<file path="src/rtl/riscv_fetch_pkg.sv">
// Shared types and constants for the instruction-fetch front end.
// Fetch FSM states, the buffered {pc,instr} entry and PC alignment helpers.
package riscv_fetch_pkg;

  localparam int PC_W    = 32;
  localparam int INSTR_W = 32;

  localparam logic [PC_W-1:0] PC_ALIGN_MASK = {{(PC_W-2){1'b1}}, 2'b00};

  typedef enum logic [1:0] {
    S_REQ  = 2'd0,
    S_WAIT = 2'd1,
    S_DROP = 2'd2
  } fetch_state_t;

  typedef struct packed {
    logic [PC_W-1:0]    pc;
    logic [INSTR_W-1:0] instr;
  } if_entry_t;

  function automatic logic [PC_W-1:0] align_pc(input logic [PC_W-1:0] addr);
    return addr & PC_ALIGN_MASK;
  endfunction

endpackage

</file>
<file path="src/rtl/pc_fetch_stage_if.sv">
// Bundle of next-PC mux, instruction-memory and decode handshake signals.
// master = fetch stage side, slave = surrounding pipeline / memory side.
interface pc_fetch_stage_if #(
  parameter int XLEN = 32
);
  logic [XLEN-1:0] next_pc;
  logic            redirect;
  logic [XLEN-1:0] pc_plus4;
  logic            imem_req;
  logic [XLEN-1:0] imem_addr;
  logic            imem_gnt;
  logic            imem_rvalid;
  logic [31:0]     imem_rdata;
  logic            if_valid;
  logic            if_ready;
  logic [XLEN-1:0] if_pc;
  logic [31:0]     if_instr;

  modport master (
    input  next_pc, redirect, imem_gnt, imem_rvalid, imem_rdata, if_ready,
    output pc_plus4, imem_req, imem_addr, if_valid, if_pc, if_instr
  );

  modport slave (
    output next_pc, redirect, imem_gnt, imem_rvalid, imem_rdata, if_ready,
    input  pc_plus4, imem_req, imem_addr, if_valid, if_pc, if_instr
  );

endinterface

</file>
<file path="src/rtl/fetch_buf_2e.sv">
// Two-entry FIFO of fetched {pc,instr} pairs with flush; head is visible combinationally
// so a word pushed on one edge is offered to decode in the following cycle.
module fetch_buf_2e
  import riscv_fetch_pkg::*;
(
  input  logic      clk,
  input  logic      rst_n,
  input  logic      push,
  input  if_entry_t push_data,
  input  logic      pop,
  input  logic      flush,
  output logic [1:0] count,
  output if_entry_t head
);

  if_entry_t  entry_reg [2];
  logic       wr_ptr_reg;
  logic       rd_ptr_reg;
  logic [1:0] count_reg;
  logic       push_ok;
  logic       pop_ok;

  assign pop_ok  = pop && (count_reg != 2'd0);
  assign push_ok = push && ((count_reg != 2'd2) || pop_ok);

  generate
    for (genvar gi = 0; gi < 2; gi++) begin : g_entry
      always_ff @(posedge clk) begin
        if (push_ok && !flush && (wr_ptr_reg == 1'(gi))) begin
          entry_reg[gi] <= push_data;
        end
      end
    end
  endgenerate

  always_ff @(posedge clk or negedge rst_n) begin
    if (!rst_n) begin
      wr_ptr_reg <= 1'b0;
      rd_ptr_reg <= 1'b0;
      count_reg  <= 2'd0;
    end else if (flush) begin
      wr_ptr_reg <= 1'b0;
      rd_ptr_reg <= 1'b0;
      count_reg  <= 2'd0;
    end else begin
      if (push_ok) wr_ptr_reg <= ~wr_ptr_reg;
      if (pop_ok)  rd_ptr_reg <= ~rd_ptr_reg;
      case ({push_ok, pop_ok})
        2'b10:   count_reg <= count_reg + 2'd1;
        2'b01:   count_reg <= count_reg - 2'd1;
        default: count_reg <= count_reg;
      endcase
    end
  end

  assign count = count_reg;
  assign head  = entry_reg[rd_ptr_reg];

endmodule

</file>
<file path="src/rtl/pc_fetch_stage.sv">
// Program counter plus req/gnt/rvalid fetch engine feeding a 2-entry buffer to decode.
// At most one fetch is outstanding; a redirect turns any in-flight fetch into a dropped one.
module pc_fetch_stage
  import riscv_fetch_pkg::*;
#(
  parameter int              XLEN     = PC_W,
  parameter logic [XLEN-1:0] RESET_PC = '0
) (
  input logic           clk,
  input logic           rst_n,
  pc_fetch_stage_if.master bus
);

  logic [XLEN-1:0] pc_reg;
  logic [XLEN-1:0] req_pc_reg;
  logic            started_reg;
  fetch_state_t    state_reg;
  fetch_state_t    state_next;

  logic [1:0]      q_count;
  if_entry_t       q_head;
  logic [XLEN-1:0] target_pc;
  logic            space;
  logic            gnt_ok;
  logic            push;
  logic            pop;

  assign target_pc = align_pc(bus.next_pc);

  // Outstanding fetch counts against capacity so its return always has a slot.
  assign space  = ({1'b0, q_count} + {2'b00, (state_reg == S_WAIT)}) < 3'd2;
  assign gnt_ok = bus.imem_req && bus.imem_gnt;
  assign push   = (state_reg == S_WAIT) && bus.imem_rvalid && !bus.redirect;
  assign pop    = bus.if_valid && bus.if_ready;

  always_comb begin
    state_next   = state_reg;
    bus.imem_req = 1'b0;
    case (state_reg)
      S_REQ: begin
        bus.imem_req = started_reg && space;
        if (gnt_ok) state_next = bus.redirect ? S_DROP : S_WAIT;
      end
      S_WAIT: begin
        if (bus.imem_rvalid)   state_next = S_REQ;
        else if (bus.redirect) state_next = S_DROP;
      end
      S_DROP: begin
        if (bus.imem_rvalid) state_next = S_REQ;
      end
      default: state_next = S_REQ;
    endcase
  end

  always_ff @(posedge clk or negedge rst_n) begin
    if (!rst_n) begin
      pc_reg      <= RESET_PC;
      req_pc_reg  <= RESET_PC;
      started_reg <= 1'b0;
      state_reg   <= S_REQ;
    end else begin
      started_reg <= 1'b1;
      state_reg   <= state_next;
      if (gnt_ok) req_pc_reg <= pc_reg;
      if (bus.redirect || gnt_ok) pc_reg <= target_pc;
    end
  end

  fetch_buf_2e u_buf (
    .clk       (clk),
    .rst_n     (rst_n),
    .push      (push),
    .push_data ('{pc: req_pc_reg, instr: bus.imem_rdata}),
    .pop       (pop),
    .flush     (bus.redirect),
    .count     (q_count),
    .head      (q_head)
  );

  assign bus.pc_plus4  = pc_reg + XLEN'(4);
  assign bus.imem_addr = pc_reg;
  assign bus.if_valid  = (q_count != 2'd0);
  assign bus.if_pc     = q_head.pc;
  assign bus.if_instr  = q_head.instr;

  // Memory must only return data while a fetch is in flight.
  rvalid_only_in_flight: assert property (
    @(posedge clk) disable iff (!rst_n) bus.imem_rvalid |-> (state_reg != S_REQ)
  );

endmodule

</file>
<file path="src/flat_wrapper.sv">
// flat-port wrapper written by rule: the top's interface ports become plain ports
module pc_fetch_stage_flat import riscv_fetch_pkg::*;
#(
  parameter int              XLEN     = PC_W,
  parameter logic [XLEN-1:0] RESET_PC = '0
)
  (clk, rst_n, bus_next_pc, bus_redirect, bus_imem_gnt, bus_imem_rvalid, bus_imem_rdata, bus_if_ready, bus_pc_plus4, bus_imem_req, bus_imem_addr, bus_if_valid, bus_if_pc, bus_if_instr);
  pc_fetch_stage_if #(.XLEN(XLEN)) bus_i ();
  input logic clk;
  input logic rst_n;
  input wire logic [$bits(bus_i.next_pc)-1:0] bus_next_pc;
  input wire logic [$bits(bus_i.redirect)-1:0] bus_redirect;
  input wire logic [$bits(bus_i.imem_gnt)-1:0] bus_imem_gnt;
  input wire logic [$bits(bus_i.imem_rvalid)-1:0] bus_imem_rvalid;
  input wire logic [$bits(bus_i.imem_rdata)-1:0] bus_imem_rdata;
  input wire logic [$bits(bus_i.if_ready)-1:0] bus_if_ready;
  output wire logic [$bits(bus_i.pc_plus4)-1:0] bus_pc_plus4;
  output wire logic [$bits(bus_i.imem_req)-1:0] bus_imem_req;
  output wire logic [$bits(bus_i.imem_addr)-1:0] bus_imem_addr;
  output wire logic [$bits(bus_i.if_valid)-1:0] bus_if_valid;
  output wire logic [$bits(bus_i.if_pc)-1:0] bus_if_pc;
  output wire logic [$bits(bus_i.if_instr)-1:0] bus_if_instr;
  assign bus_i.next_pc = bus_next_pc;
  assign bus_i.redirect = bus_redirect;
  assign bus_i.imem_gnt = bus_imem_gnt;
  assign bus_i.imem_rvalid = bus_imem_rvalid;
  assign bus_i.imem_rdata = bus_imem_rdata;
  assign bus_i.if_ready = bus_if_ready;
  assign bus_pc_plus4 = bus_i.pc_plus4;
  assign bus_imem_req = bus_i.imem_req;
  assign bus_imem_addr = bus_i.imem_addr;
  assign bus_if_valid = bus_i.if_valid;
  assign bus_if_pc = bus_i.if_pc;
  assign bus_if_instr = bus_i.if_instr;
  pc_fetch_stage #(.XLEN(XLEN), .RESET_PC(RESET_PC)) u_core (.clk(clk), .rst_n(rst_n), .bus(bus_i));
endmodule
</file>
<file path="config.mk">
export PLATFORM = ihp-sg13g2
export DESIGN_NAME = pc_fetch_stage_flat
export DESIGN_NICKNAME = d
export VERILOG_FILES = /design/src/rtl/riscv_fetch_pkg.sv /design/src/rtl/pc_fetch_stage_if.sv /design/src/rtl/fetch_buf_2e.sv /design/src/rtl/pc_fetch_stage.sv /design/src/flat_wrapper.sv
export SDC_FILE = /design/constraint.sdc
export NUM_CORES = 1
export LEC_CHECK = 0
export BUFFER_PORTS_ARGS = -buffer_cell sg13g2_buf_2
export CORE_UTILIZATION = 50
export CTS_CLUSTER_SIZE = 5
export DETAILED_ROUTE_END_ITERATION = 7
export PLACE_DENSITY = 0.76
export SYNTH_ARGS = -nofsm -noshare
export SYNTH_HDL_FRONTEND = slang
export SYNTH_SLANG_ARGS = --single-unit
</file>
<file path="constraint.sdc">
create_clock -name clk -period 1.54 [get_ports clk]
set_clock_uncertainty 0.15 [all_clocks]
set_input_delay 0.308 -clock clk [delete_from_list [all_inputs] [get_ports clk]]
set_output_delay 0.308 -clock clk [all_outputs]
set_load 0.01 [all_outputs]
</file>
# After elaboration in Yosys (flattened, before gate mapping)
# Memories as Yosys holds them, arrays and structs flattened.
# Cells that the tools add are included.
# Widths: inputs -> output; s select.
[totals]
ff_bits = 67
ramBits = 124
in_bits = 70
output_inout_bits = 130
wordCells = 63
mem_count = 1
[op_classes]
n_addsub = 4
n_lt_le_gt_ge = 1
n_eq_ne = 8
n_mux = 20
bitwise_logic = 2
reduce_logical = 20
[memory_table]
columns = ["memory", "words", "width", "rd", "rd_ports_with_merged_regs", "wr", "line_no", "rtl"]
rows = [
  ["u_core.u_buf.entry_reg", 2, 62, 1, 0, 1, "fetch_buf_2e.sv:16", "if_entry_t entry_reg [2];"],
]
[op_table]
columns = ["operator", "n"]
rows = [
  ["$mux 62", 1],
  ["$reduce_or 62->1", 1],
  ["$add 32x3->32 const B", 1],
  ["$mux 2", 6],
  ["$mux 1", 11],
  ["$logic_and 1x1->1", 10],
  ["$pmux 2 s3", 1],
  ["$reduce_bool 2->1", 3],
  ["$eq 2x1->1 const B", 2],
  ["$eq 2x2->1 const B", 2],
  ["$ne 2x2->1 const B", 2],
  ["$pmux 2 s2", 1],
  ["$add 2x1->3", 1],
  ["$lt 3x2->1 const B", 1],
  ["$ne 3x3->1 const B", 1],
  ["$reduce_and 3->1", 1],
  ["$reduce_bool 3->1", 1],
  ["$add 2x1->2 const B", 1],
  ["$logic_not 2->1", 1],
  ["$logic_or 1x1->1", 2],
  ["$ne 2x1->1 const B", 1],
  ["$not 1->1", 2],
  ["$sub 2x1->2 const B", 1],
  ["$logic_not 1->1", 1],
]

# Depth between registers and ports, before layout
# Gate-level depths: netlist of the first run.
[logic_depth]
ltp_word = 11
mapped_depth = 7
ltp_nobuf = 4

# Cells and area by module
# A second synthesis of the first run with hierarchy kept.
[unflattened]
cells_unflattened = 612
hier_area_um2 = 16052.0
[by_module_without_submodules]
columns = ["module", "n_inst", "cells_per_inst", "area_per_inst_um2"]
rows = [
  ["fetch_buf_2e", 1, 370, 10685.0],
  ["pc_fetch_stage", 1, 242, 5367.0],
]

# Worst setup path after synthesis of the first run
# Ideal clock, no wire load.
[synth_timing]
path_type = "reg-to-output"
from = "register u_core.pc_reg[3], in the netlist u_core.bus.imem_addr[3]"
to = "output port bus_pc_plus4[25]"
arrival_time_ps = 1080
t_required_ps = 1082
path_slack_ps = 2
path_stages_with_launch = 8
path_cell_list = "dfrbpq_1 buf_8 nand4_1 buf_4 nor3_2 buf_8 nand3_1 xnor2_1"
[synth_between]
elab_chain_len = 1
[synth_lines]
columns = ["element", "line_no", "rtl"]
rows = [
  ["from (decl)", "pc_fetch_stage.sv:14", "logic [XLEN-1:0] pc_reg;"],
  ["from (signal assigned)", "pc_fetch_stage.sv:65", "if (bus.redirect || gnt_ok) pc_reg <= target_pc;"],
  ["$add 32x3->32", "pc_fetch_stage.sv:80", "assign bus.pc_plus4 = pc_reg + XLEN'(4);"],
  ["to (decl)", "flat_wrapper.sv:17", "output wire logic [$bits(bus_i.pc_plus4)-1:0] bus_pc_plus4;"],
]
# Every way passes these cells.

# Worst setup path in the final report of the first run
[layout_timing]
from = "register u_core.pc_reg[5], in the netlist u_core.bus.imem_addr[5]"
to = "output port bus_pc_plus4[19]"
# Same word-level chain as after synthesis.

==> results.md, run 1 <==
Timing:
- The post-route clock period utilization is 125.3%.
- The final-report hold violation count is 0.
- The tightest hold margin is between 0.02 and 0.03 ns.
- The setup-violating endpoint count in the final report is 32.
- The fmax is slightly above 0.5 GHz.
- The shortest clock period the worst path allows after layout is 1.930 ns.
- The count of final max-slew check failures is 0.
- The least setup slack across all paths after layout is -0.3900 ns.
- At the pin with the least slew margin, the transition time is between 0.2 and 0.25 ns.
- Setup repair after global routing could not meet its margin everywhere.
- The max-fanout violation count is 1.
- The tightest slew margin relative to the limit is between 90% and 100%.

Floorplanning:
- The floorplan step defined a die boundary enclosing 44850 um^2.
- The horizontal die dimension is between 200 and 250 um.
- For this design the top-level I/O count stands at 200.
- The effective utilization at floorplan is approximately half.
- The design received a total of 0 well taps at floorplan.
- The number of rows in the core area is between 40 and 50.
- In this run the standard cell core region covers 30630 um^2.
- The die is roughly 210 um tall.

Synthesis:
- The synthesized netlist devotes less than 1% of its cell area to compound gates.
- Summing the sequential cell areas from Yosys gives approximately three fifths of the chip area.
- The cell type contributing the most total cell area after synthesis is sg13g2_dfrbpq_1.
- The simple-gate portion of the synthesized area is between 4 and 5%.
- The post-synthesis area per instance is approximately 26 um^2.
- Ranked by total cell area, the synthesized netlist is headed by sg13g2_dfrbpq_1 60%, sg13g2_mux2_1 28%, sg13g2_xnor2_1 2.2%.
- The total of warnings raised by yosys is 1.
- The main combinational cell family by area after synthesis is multiplexers.
- The area share of the largest cell type after synthesis is between 50% and 60%.
- The post-synthesis instance area is between 15000 and 20000 um^2.
- The number of different library cells used by synthesis comes to 32.
- The synthesized design contains about 190 register bits.
- Synthesis produced a netlist whose cell count is between 500 and 600.
- In the synthesized netlist, mux cells make up 28.33% of the area.
- Of the total synthesized cell area, the portion taken by XOR and XNOR cells is 2.787%.

Critical path:
- The category of the worst setup path launch point is a flop.
- The setup check on the worst reg-to-reg path leaves a slack of between 0.15 and 0.2 ns.
- The peak fanout along the critical path is 6.
- On the worst path, the slowest cell contributes a delay of ~0.18 ns.
- The endpoint kind of the worst setup timing path is an output pin.
- Among all stages on the critical path, the largest delay is contributed by sg13g2_dfrbpq_1.
- The class of the most critical setup path is flop to output pin.
- Counting stages on the worst path, the most repeated cell is sg13g2_buf_2.
- For the worst setup path, the data required time is between 1 and 1.5 ns.
- For the worst setup path, the data arrival time is ~1.5 ns.
- Traced cell by cell, the critical path runs through nand4_1 > buf_4 > nor3_2 > buf_8 > buf_2 > nand3_1 > xnor2_1 > buf_2.

CTS:
- The CTS H-tree depth is 5.
- The clock network latency to the later pin of the worst-skew pair is 0.37 ns.
- The number of clock buffers added by TritonCTS is 49.
- The clock slew seen by the registers of the worst setup and hold paths is 0.03 ns.
- TritonCTS built the clock tree.
- The buffer cell driving the clock tree root is sg13g2_buf_8.
- The clock drives 191 sinks.
- The clock passes through at most 3 buffers.

Cells and area:
- The share of layout cells above drive strength 1 is between 20 and 30%.
- The number of standard cells in the final layout excluding fillers is roughly 1100.
- The number of antenna diodes is 0.
- After filler insertion, the fill cell instance count of the layout stands at roughly 1300.
- The synthesis-to-layout area growth is 38.41%.
- The final layout contains 1158 nets.
- The register with the most flip-flops in the layout has between 100 and 150 of them.

Power and ir drop:
- The overall power after layout is ~16 mW.
- Power spread over the standard cell area amounts to just over 700 nW/um^2.
- The total leakage power is 769.5 nW.
- Across the VDD grid, the largest voltage drop is between 0.007 and 0.008 V.

Placed design:
- Summed over all nets, the half-perimeter wirelength after detailed placement is 21.70 mm.
- The final weighted congestion in routability-driven placement is 0.5729.
- Counting tap cells, the placed design contains a total of 966 instances.
- Input and output buffers added on the ports amount to roughly 190.
- The minimum setup slack after placement is -0.04447 ns.

Flow run:
- The max-cap violation count is 0.

Routing:
- After detailed routing, the total wire length is between 20 and 30 mm.
- After detailed routing, the number of remaining DRC violations is 0.
- The count of vias placed by the detailed router is around 5700.
- The DRC violation total after the first TritonRoute iteration is about 190.
- Using the TritonRoute via totals, the vias-per-cell ratio works out to between 5 and 6.
- The first detailed-routing pass ran for 4 iterations.
- Dividing the detail-routed wire length by the instance count gives approximately 27 um.
- The count of nets left with antenna violations once routing finished came out at 0.

Global routing:
- The first global-routing pass estimated approximately 45 mm of wire.
- The number of antenna violations at the first check in global routing is 0.
- Entering global routing, the biggest net connects 17 pins.
- The number of global-route vias before repair is about 6300.
- The overall fraction of global-route tracks in use is between 8 and 9%.
- For this run the aggregate overflow at the end of global routing stands at 0.

Outcome:
- The checks that failed: max-fanout violations, negative setup slack.
- The flow ran to the end, but the final reports show violations.

Worst hold path:
- The type of the most critical hold path is input port to asynchronous set/reset pin.
path summary, 6_finish.rpt:
path | cells after the start | startpoint | endpoint
max | 8 | u_core.bus.imem_addr[5] | bus_pc_plus4[19]
min | 1 | rst_n | u_core.req_pc_reg[11]
max reg2reg | 6 | u_core.state_reg[1] | u_core.u_buf.entry_reg[0][29]
min reg2reg | 2 | u_core.req_pc_reg[6] | u_core.req_pc_reg[6]
max in group asynchronous | 3 | rst_n | u_core.bus.imem_addr[25]
min in group clk | 3 | bus_imem_gnt | u_core.state_reg[0]
cells by family after synthesis:
kind of cell              after synthesis
AOI/OAI and AO/OA                       8
other                                   2
xor gates and xnor gates               30
DFF                                   191
buffers and inverters                  49
and+or+nand+nor                        70
muxes                                 244
stage by stage:
step | TNS (ns) | instance area, um^2 | util (%)
floorplan | 0 | 16560 | -
global placement | -0.1848 | 18670 | 60.95
detailed placement | -0.3481 | 18670 | 60.95
CTS | -8.156 | 21480 | 70.13
global route | -14.14 | 21630 | 70.61
finish | -7.665 | 21630 | 70.61
power by group:
part | switching (mW) | total [mW] | internal, mW
clock network | 1.47 | 4.56 | 3.08
logic | 0.984 | 2.46 | 1.47
registers | 0.379 | 8.49 | 8.12
total | 2.84 | 15.5 | 12.7
synthesized netlist by cell type:
library cell / number
sg13g2_a22oi_1: 1
sg13g2_tielo: 1
sg13g2_nor4_1: 1
sg13g2_nand3_1: 13
sg13g2_inv_1: 4
sg13g2_nor2_2: 1
sg13g2_buf_2: 6
sg13g2_and2_1: 6
sg13g2_nor3_2: 1
sg13g2_buf_8: 12
sg13g2_and4_1: 1
sg13g2_xor2_1: 6
sg13g2_nand2b_1: 3
sg13g2_a221oi_1: 1
sg13g2_a21oi_1: 2
sg13g2_xnor2_1: 24
sg13g2_tiehi: 1
sg13g2_nor3_1: 3
sg13g2_buf_1: 17
sg13g2_or3_1: 1
sg13g2_or2_1: 1
sg13g2_mux2_1: 244
sg13g2_buf_4: 10
sg13g2_nor2_1: 7
sg13g2_nor2b_1: 2
sg13g2_nor4_2: 2
sg13g2_and3_1: 3
sg13g2_o21ai_1: 4
sg13g2_nand2_1: 12
sg13g2_nand4_1: 11
sg13g2_dfrbpq_1: 191
sg13g2_nand3b_1: 2
routing by layer:
layer | global-route usage (%) | wire [um] | share of wire (%) | vias up
Metal5 | 0 | 0 | 0 | -
Metal1 | - | - | - | 3124
Metal3 | 14.20 | 13390 | 45 | 44
Metal4 | 0 | 308 | 1.0 | 0
Metal2 | 21.42 | 16160 | 54 | 2567
what timing repair did:
item | 4_1_cts | 5_1_grt
pin swaps | 16 | 4
endpoints found under the hold margin | 95 | 0
hold buffers | 63 | 0
gates resized for setup | 30 | 16
setup buffers | 6 | 5
endpoints found under the setup margin | 87 | 89
layout by cell type, fill, tap and decap left out, types with 4 or more instances in the layout:
master                  n
sg13g2_dlygate4sd3_1   63
sg13g2_buf_1           55
sg13g2_xor2_1           6
sg13g2_nand2_1          9
sg13g2_tiehi          125
sg13g2_nand4_1         11
sg13g2_nand3_1         13
sg13g2_tielo            6
sg13g2_buf_2          211
sg13g2_nor2_1           5
sg13g2_buf_16          24
sg13g2_buf_8           46
sg13g2_dfrbpq_1       190
sg13g2_inv_1            5
sg13g2_o21ai_1          4
sg13g2_buf_4            9
sg13g2_mux2_1         244
sg13g2_xnor2_1         24
sg13g2_and2_1           6
layout make-up:
type                       instances  area [um^2]  share of cell area (%)
clock buffer                      49         1504                   6.955
clock inverter                     1        5.443                 0.02517
inverter                           4        21.77                  0.1007
multi-input combinational        352         5645                   26.10
sequential                       191         9359                   43.27
tie                              131        950.7                   4.396
timing repair buffer             359         4142                   19.15
critical path: cells and delay by family, from the launching register on:
family / cells / cell delay, ns
buf+inv: 4 / 0.43
simple gates: 3 / 0.36
flops: 1 / 0.18
xor+xnor: 1 / 0.12
Power figures use the tool's default switching activity.
==> inputs of run 2 (changes only) <==
==> constraint.sdc (replaced) <==
create_clock -name clk -period 1.54 [get_ports clk]
set_clock_uncertainty 0.15 [all_clocks]
set_input_delay 0.077 -clock clk [delete_from_list [all_inputs] [get_ports clk]]
set_output_delay 0.077 -clock clk [all_outputs]
set_load 0.01 [all_outputs]
==> results.md, run 2 (synthesis results as in run 1) <==
Global routing:
- The number of global-route vias before repair came to 6380 (+1.4%).
- The number of antenna violations at the first check in global routing is 0 (unchanged).
- The total grt overflow is 0 (unchanged).
- The largest net degree at the start of global routing is 17 (unchanged).
- The wire length of the first global-routing pass is 45.60 mm (+2.0%).
- The overall fraction of global-route tracks in use is 8.901% (+0.18 points).

Critical path:
- The startpoint of the lowest-slack register-to-register path is u_core.state_reg[1].
- The worst path required time is 1.31 ns (+0.23 ns).
- The peak fanout along the critical path is 4 (-2).
- The critical path in this run is classified as flop to output pin.
- The critical path goes through nand4_1 > buf_2 > buf_1 > nor4_2 > nand4_1 > xnor2_1 > buf_2.
- The critical path buffer and inverter count is 3 (-1).
- The worst setup path is captured at an output pin.
- The critical path's largest stage delay is 0.19 ns (about the same).
- The internal reg-to-reg setup slack was 0.16 ns (about the same).
- The standard cell with the maximum stage delay on the critical path is sg13g2_nor4_2.
- The worst path arrival time was 1.49 ns (+0.02 ns).
- The category of the worst setup path launch point is a flop.
- The depth of the most critical reg-to-reg path was 6 (unchanged).
- In this run the critical register-to-register path is captured at u_core.u_buf.entry_reg[0][10].
- The cell class contributing the biggest share of worst-path delay is simple AND/OR/NAND/NOR gates.

Placed design:
- The minimum setup slack after placement is 0.02405 ns (+0.06852 ns).
- The HPWL after detailed placement is 21.77 mm (+0.31%).
- The instance area at placement is 18430 um^2 (-1.3%).
- The final weighted congestion in routability-driven placement came to 0.5812 (+1.4%).
- The count of port buffers added during placement was 191 (unchanged).

Timing:
- The max-fanout violation count is 1 (unchanged).
- The count of final max-slew check failures is 0 (unchanged).
- The tightest slew margin relative to the limit is 89.79% (-1.3 points).
- The measured slew at the worst slew-check pin is 0.2561 ns (+0.03324 ns).
- The tightest hold margin is 0.1143 ns (+0.08589 ns).
- The setup-violating endpoint count in the final report was 23 (-28%).
- The post-route clock period utilization is 111.5% (-14 points).
- The shortest clock period the worst path allows after layout came to 1.717 ns (-0.2131 ns).
- The least setup slack across all paths after layout is -0.1769 ns (+0.2131 ns).
- Setup repair after global routing could not meet its margin everywhere.
- The final-report hold violation count was 0 (unchanged).
- The fmax is 0.5825 GHz (+12%).

Routing:
- The wire length the detailed router placed on Metal2 is 16.11 mm (-0.31%).
- The mean routed wirelength per cell is 27.77 um (+1.1%).
- The detailed-router iteration count before antenna repair is 4 (unchanged).
- The total Metal4 wirelength after detailed routing was 483 um (+57%).
- The post-route antenna net violation count is 0 (unchanged).
- The Metal3 wire length is 13.54 mm (+1.1%).
- The vias per cell came to 5.326 (+0.95%).
- The DRC violation total after the first TritonRoute iteration is 173 (-8.0%).
- The count of vias placed by the detailed router is 5779 (+0.77%).
- The residual DRC count is 0 (unchanged).
- The sum of routed wire length over all layers is 30.13 mm (+0.92%).

Worst hold path:
- Along the worst hold path, the cell count comes to 3.
- The worst hold path begins at bus_next_pc[26].
- For hold timing, the worst endpoint is u_core.bus.imem_addr[26].
- In this run the worst hold path is classified as input port to flop.

CTS:
- The CTS H-tree depth is 5 (unchanged).
- The TritonCTS clock tree is done.
- The clock slew seen by the registers of the worst setup and hold paths was 0.03 ns (about the same).
- The clock net sink count is 191 (unchanged).
- The clock network latency to the later pin of the worst-skew pair is 0.37 ns (about the same).
- The maximum buffer depth of the clock tree is 3 (unchanged).
- The total CTS buffers came to 49 (unchanged).
- The tree is rooted in a sg13g2_buf_8.

Power and ir drop:
- The ratio of total power to cell area came to 728.6 nW/um^2 (+1.6%).
- The peak supply drop was 0.01172 V (+56%).
- The total leakage power is 780.1 nW (+1.4%).

Cells and area:
- The final design area excluding fillers was 21300 um^2 (-1.5%).
- The number of antenna diodes is 0 (unchanged).
- The flip-flop count of the largest register after layout is 124 (unchanged).
- In the layout the commonest cells are 244 x sg13g2_mux2_1, 217 x sg13g2_buf_2, 187 x sg13g2_dfrbpq_1, 125 x sg13g2_tiehi, 68 x sg13g2_dlygate4sd3_1.
- The count of fill cells added during filler insertion was 1256 (+0.24%).
- The multi-input combinational cell area came to 5659 um^2 (+0.26%).
- The number of nets at the end of the flow was 1156 (-0.17%).
- The share of layout cells above drive strength 1 is 27.10% (-0.50 points).
- From synthesis to final layout, the design area changed by 36.31%.
- The final cell utilization of the core is 69.54% (-1.1 points).
- The commonest non-fill, non-tap cell in the layout is sg13g2_mux2_1.
- The register area is 9364 um^2 (about the same).

Floorplanning:
- The number of rows in the core area is 46 (unchanged).
- The area inside the core boundary is 30630 um^2 (unchanged).
- The floorplan die area is 44850 um^2 (unchanged).
- The horizontal die dimension came to 211.8 um (unchanged).
- The effective utilization at floorplan came to 51.01% (unchanged).
- The I/O pin count is 200 (unchanged).
- The chip height is 211.8 um (unchanged).
- The tap cell count came to 0 (unchanged).

Outcome:
- The flow ran to the end, but the final reports show violations.
- The final reports fail on max-fanout violations, negative setup slack.

Flow run:
- The max-cap violation count is 0 (unchanged).
## run 2: cell count changes in the layout (fill, tap and decap cells not counted), sizes merged
cell | before | now
buf | 345 | 338
dlygate4sd3 | 63 | 68
## run 2: power by group
part	internal (mW)	switching (mW)
clock	3.08	1.48
sequential	8.12	0.393
combinational	1.46	0.981
## run 2: per-layer routing
layer | track usage (%) | share of wire [%] | vias up
Metal4 | 0 | 1.6 | 0
Metal2 | 22.00 | 53 | 2614
Metal3 | 14.39 | 45 | 54
Metal1 | - | - | 3111
Metal5 | 0 | 0 | -
## run 2: stage by stage
step / instances / total power, mW / TNS, ns
6_report: 1085 / 15.52 / -2.342
5_1_grt: 1085 / 16.09 / -4.813
4_1_cts: 1079 / 15.59 / -1.667
3_5_place_dp: 954 / 10.90 / 0
3_3_place_gp: 954 / 10.86 / 0
2_1_floorplan: 723 / 9.821 / 0
## run 2: what timing repair did
| item | CTS | global route |
|---|---|---|
| hold endpoints to repair | 119 | 0 |
| hold buffers | 68 | 0 |
| setup buffers | 7 | 6 |
| setup endpoints to repair | 48 | 72 |
| pin swaps | 19 | 7 |
| gates resized for setup | 15 | 10 |
## run 2: area by class of cell
cell class                 instances  share of cell area [%]
sequential                       191                   43.96
multi-input combinational        352                   26.57
timing repair buffer             357                   17.81
clock buffer                      49                   7.062
tie                              131                   4.464
inverter                           4                  0.1022
clock inverter                     1                 0.02556
## run 2: how the worst max path moves through the flow
stage / start / depth (start not counted) / to
5_1_grt: u_core.bus.imem_addr[4] / 8 / bus_pc_plus4[16]
6_report: u_core.bus.imem_addr[2] / 7 / bus_pc_plus4[17]
2_1_floorplan: u_core.bus.imem_addr[3] / 7 / bus_pc_plus4[25]
4_1_cts: u_core.bus.imem_addr[4] / 8 / bus_pc_plus4[23]
3_3_place_gp: u_core.state_reg[1] / 6 / u_core.u_buf.entry_reg[0][25]
3_5_place_dp: u_core.state_reg[1] / 6 / u_core.u_buf.entry_reg[0][54]
## run 2: worst reg2reg max path, stage by stage (launching register included)
cell             delay, ns
sg13g2_dfrbpq_1       0.20
sg13g2_nor2_2         0.08
sg13g2_nand3_1        0.13
sg13g2_nor3_2         0.17
sg13g2_buf_2          0.15
sg13g2_buf_1          0.18
sg13g2_mux2_1         0.20
==> inputs of run 3 (changes only) <==
Settings changed: ABC_AREA from default to 1, SKIP_CTS_REPAIR_TIMING from default to 1, SKIP_LAST_GASP from default to 1.
==> results.md, run 3 <==
CTS:
- The CTS H-tree depth was 5 (unchanged).
- The clock slew seen by the registers of the worst setup and hold paths is 0.03 ns (about the same).
- The total CTS buffers came to 49 (unchanged).
- The buffer cell driving the clock tree root is sg13g2_buf_8.
- The maximum buffer depth of the clock tree is 3 (unchanged).
- The clock net sink count is 191 (unchanged).
- TritonCTS built the clock tree.
- The clock network latency to the later pin of the worst-skew pair is 0.37 ns (about the same).

Global routing:
- The number of antenna violations at the first check in global routing is 0 (unchanged).
- The number of global-route vias before repair is 7347 (+15%).
- The largest net degree at the start of global routing is 17 (unchanged).
- The overall fraction of global-route tracks in use came to 8.734% (-0.17 points).
- The total grt overflow is 0 (unchanged).
- The wire length of the first global-routing pass was 46.26 mm (+1.4%).

Critical path:
- The peak fanout along the critical path was 5 (+1).
- The depth of the most critical reg-to-reg path is 8 (+2).
- The critical path's largest stage delay came to 0.18 ns (about the same).
- The critical path ends at bus_pc_plus4[25].
- The category of the worst setup path launch point is a flop.
- The worst path arrival time was 2.20 ns (+0.71 ns).
- The endpoint kind of the worst setup timing path is an output pin.
- The endpoint identified for the worst register-to-register timing path is u_core.u_buf.entry_reg[0][29].
- The cell repeated most along the worst path is sg13g2_nor3_2.
- Among all stages on the critical path, the largest delay is contributed by sg13g2_dfrbpq_2.
- The signal on the critical path passes through nand2_2 > nor3_2 > nand4_1 > nor3_2 > nand4_1 > buf_2 > nor3_2 > nand3_1 > nor3_2 > nand4_1 > buf_4 > buf_1 > inv_2 > nand3_1 > nor2b_1 > buf_2.
- The startpoint of the lowest-slack register-to-register path is u_core.state_reg[0].
- The worst path required time is 1.31 ns (about the same).
- The internal reg-to-reg setup slack was 0.12 ns (-0.04 ns).
- The launching element of the worst setup path is u_core.bus.imem_addr[3].
- The critical path is of the flop to output pin type.

Timing:
- The post-route clock period utilization is 157.7% (+46 points).
- The count of final max-slew check failures came to 0 (unchanged).
- The fmax was 0.4117 GHz (-29%).
- The tightest hold margin is 0.05666 ns (-0.05759 ns).
- The least setup slack across all paths after layout came to -0.8887 ns (-0.7118 ns).
- The tightest slew margin relative to the limit is 89.48% (-0.31 points).
- The measured slew at the worst slew-check pin came to 0.2638 ns (+0.007658 ns).
- The final total negative setup slack came to -12.06 ns (-9.720 ns).
- The setup-violating endpoint count in the final report was 21 (-8.7%).
- The shortest clock period the worst path allows after layout is 2.429 ns (+0.7118 ns).
- The max-fanout violation count was 1 (unchanged).
- Setup repair after global routing could not meet its margin everywhere.
- The final-report hold violation count was 0 (unchanged).

Synthesis:
- The post-synthesis sequential area ratio is 60.35% (+0.47 points).
- The number of flip-flops and latches in the synthesized netlist is 191 (unchanged).
- The most common cell in the synthesized netlist is sg13g2_nand2_1.
- By area the synthesized netlist is led by sg13g2_dfrbpq_1 60%, sg13g2_o21ai_1 11%, sg13g2_nand2_1 9.4%.
- The number of distinct library cells after synthesis is 25 (-22%).
- The simple-gate portion of the synthesized area is 12.62% (+8.2 points).
- The post-synthesis area per instance is 17.56 um^2 (-33%).
- The main combinational cell family by area after synthesis is simple AND/OR/NAND/NOR gates.
- The xor/xnor cell area share of the yosys netlist is 1.592% (-1.2 points).
- The number of instances in the synthesized netlist came to 883 (+49%).
- The compound-cell area share of the yosys netlist was 11.83% (+11 points).
- The most common flop cell mapped by yosys is sg13g2_dfrbpq_1.
- The total of warnings raised by yosys is 1 (unchanged).
- The post-synthesis instance area is 15500 um^2 (-0.78%).
- The area share of the largest cell type after synthesis is 60.35% (+0.47 points).
- The cell type contributing the most total cell area after synthesis is sg13g2_dfrbpq_1.
- The proportion of synthesized area in mux cells is 7.256% (-21 points).
- Counting instances in the post-synthesis netlist gives the leading cell types as 200 x sg13g2_nand2_1, 196 x sg13g2_o21ai_1, 191 x sg13g2_dfrbpq_1.

Power and ir drop:
- The switching fraction of total power is 22.32% (+3.9 points).
- The share of power burned in combinational logic is 20.9% (+5.2 points).
- The ratio of total power to cell area is 822.2 nW/um^2 (+13%).
- The peak supply drop is 0.03379 V (+190%).
- The relative contribution of sequential cells to total power is 53.4% (-1.4 points).
- The switching power total is 3.955 mW (+39%).
- The portion of total power attributed to the clock network came to 25.8% (-3.6 points).
- The overall power after layout came to 17.72 mW (+14%).
- The internal cell power came to 13.76 mW (+8.7%).
- The total leakage power is 727.2 nW (-6.8%).

Floorplanning:
- The tap cell count came to 0 (unchanged).
- The effective utilization at floorplan is 50.75% (-0.26 points).
- The I/O pin count is 200 (unchanged).
- The floorplan die area is 44560 um^2 (-0.65%).
- The horizontal die dimension is 211.1 um (-0.33%).
- The area inside the core boundary is 30550 um^2 (-0.27%).
- The number of rows in the core area came to 46 (unchanged).
- The chip height is 211.1 um (-0.33%).

Outcome:
- The checks that failed: max-fanout violations, negative setup slack.
- The run finished, with violations left.

Cells and area:
- The share of layout cells above drive strength 1 came to 20.76% (-6.3 points).
- The number of antenna diodes came to 0 (unchanged).
- The top cell types in the final layout, fill and taps aside, are 210 x sg13g2_buf_2, 197 x sg13g2_nand2_1, 196 x sg13g2_o21ai_1, 187 x sg13g2_dfrbpq_1, 125 x sg13g2_tiehi.
- The number of nets at the end of the flow is 1472 (+27%).
- Relative to the synthesized area, the layout overhead comes to 39.00%.
- The flip-flop count of the largest register after layout is 124 (unchanged).
- The commonest non-fill, non-tap cell in the layout is sg13g2_buf_2.
- The final cell utilization of the core is 70.55% (+1.0 points).

Routing:
- The total Metal4 wirelength after detailed routing was 532 um (+10%).
- The mean routed wirelength per cell came to 22.44 um (-19%).
- The vias per cell is 5.189 (-2.6%).
- The post-route antenna net violation count is 0 (unchanged).
- The detailed-router iteration count before antenna repair is 4 (unchanged).
- The residual DRC count is 0 (unchanged).
- The sum of routed wire length over all layers is 31.47 mm (+4.4%).
- The count of vias placed by the detailed router was 7275 (+26%).
- The wire length the detailed router placed on Metal2 came to 17.50 mm (+8.7%).
- The Metal3 wire length was 13.43 mm (-0.77%).
- The DRC violation total after the first TritonRoute iteration is 269 (+55%).

Placed design:
- The count of port buffers added during placement was 191 (unchanged).
- The final weighted congestion in routability-driven placement was 0.5792 (-0.34%).
- The HPWL after detailed placement is 23.20 mm (+6.6%).

Flow run:
- The max-cap violation count is 0 (unchanged).

Worst hold path:
- The type of the most critical hold path is input port to flop.
- The instance count along the most critical hold path is 6 (+3).
==> run 3: cell count changes after synthesis, moves of 8 or more <==
cell            previous run  this run
sg13g2_buf_1              17        55
sg13g2_buf_4              10         1
sg13g2_inv_1               4       101
sg13g2_nand4_1            11         3
sg13g2_buf_8              12         0
sg13g2_mux2_1            244        62
sg13g2_o21ai_1             4       196
sg13g2_xnor2_1            24        16
sg13g2_nand2_1            12       200
==> run 3: worst min path at each step <==
stage / from / to / slack, ns
floorplan: bus_redirect / u_core.u_buf.rd_ptr_reg / -0.01
detailed placement: bus_redirect / u_core.u_buf.rd_ptr_reg / 0.08
global route: bus_imem_gnt / u_core.bus.imem_addr[4] / 0.08
CTS: bus_redirect / u_core.u_buf.rd_ptr_reg / -0.31
global placement: bus_redirect / u_core.u_buf.rd_ptr_reg / 0.08
finish: bus_imem_gnt / u_core.bus.imem_addr[4] / 0.06
==> run 3: power by group through the flow <==
stage          Clock (mW)  Combinational [mW]  Sequential, mW
4_1_cts              4.64                3.59            9.46
3_5_place_dp            0                3.56            9.51
5_1_grt              4.85                4.11            9.57
3_3_place_gp            0                3.48            9.45
6_report             4.57                3.70            9.45
2_1_floorplan           0                2.08            9.37
==> run 3: critical path, delay by kind of cell, from the launching register on <==
family        cells  cell delay [ns]
buf+inv           5             0.43
flops             1             0.18
simple gates     11             1.20
==> run 3: logic make-up (layout without fill, tap and decap cells) <==
group                  count (synthesis)  in the layout
AO/OA/AOI/OAI                        202            202
flip-flops                           191            191
buffers and inverters                158            548
multiplexers                          62             62
AND/OR/NAND/NOR                      251            251
XOR/XNOR                              17             17
other                                  2            131
==> run 3: final cells by class <==
class                   instances  area, um^2
flip-flops and latches        191        9364
fillers                      1394        8996
multi-input cells             532        5180
repair buffers                395        3979
clock buffers                  50        1511
tie cells                     131       950.7
inverters                     102       560.7
clock inverters                 1       5.443
==> run 3: metrics by stage <==
step | setup slack [ns] | cell area, um^2 | cells
after detailed placement | -0.4541 | 18830 | 1277
final | -0.8887 | 21550 | 1402
after global routing | -1.043 | 21550 | 1402
after global placement | -0.4189 | 18830 | 1277
after CTS | -0.8646 | 20350 | 1328
after floorplan | -0.6701 | 16450 | 1012
==> run 3: metal layers <==
| layer | up-vias | track usage (%) | part of all wire (%) |
|---|---|---|---|
| Metal1 | 3913 | - | - |
| Metal2 | 3259 | 21.76 | 56 |
| Metal3 | 103 | 13.99 | 43 |
| Metal4 | 0 | 0 | 1.7 |
| Metal5 | - | 0 | 0 |
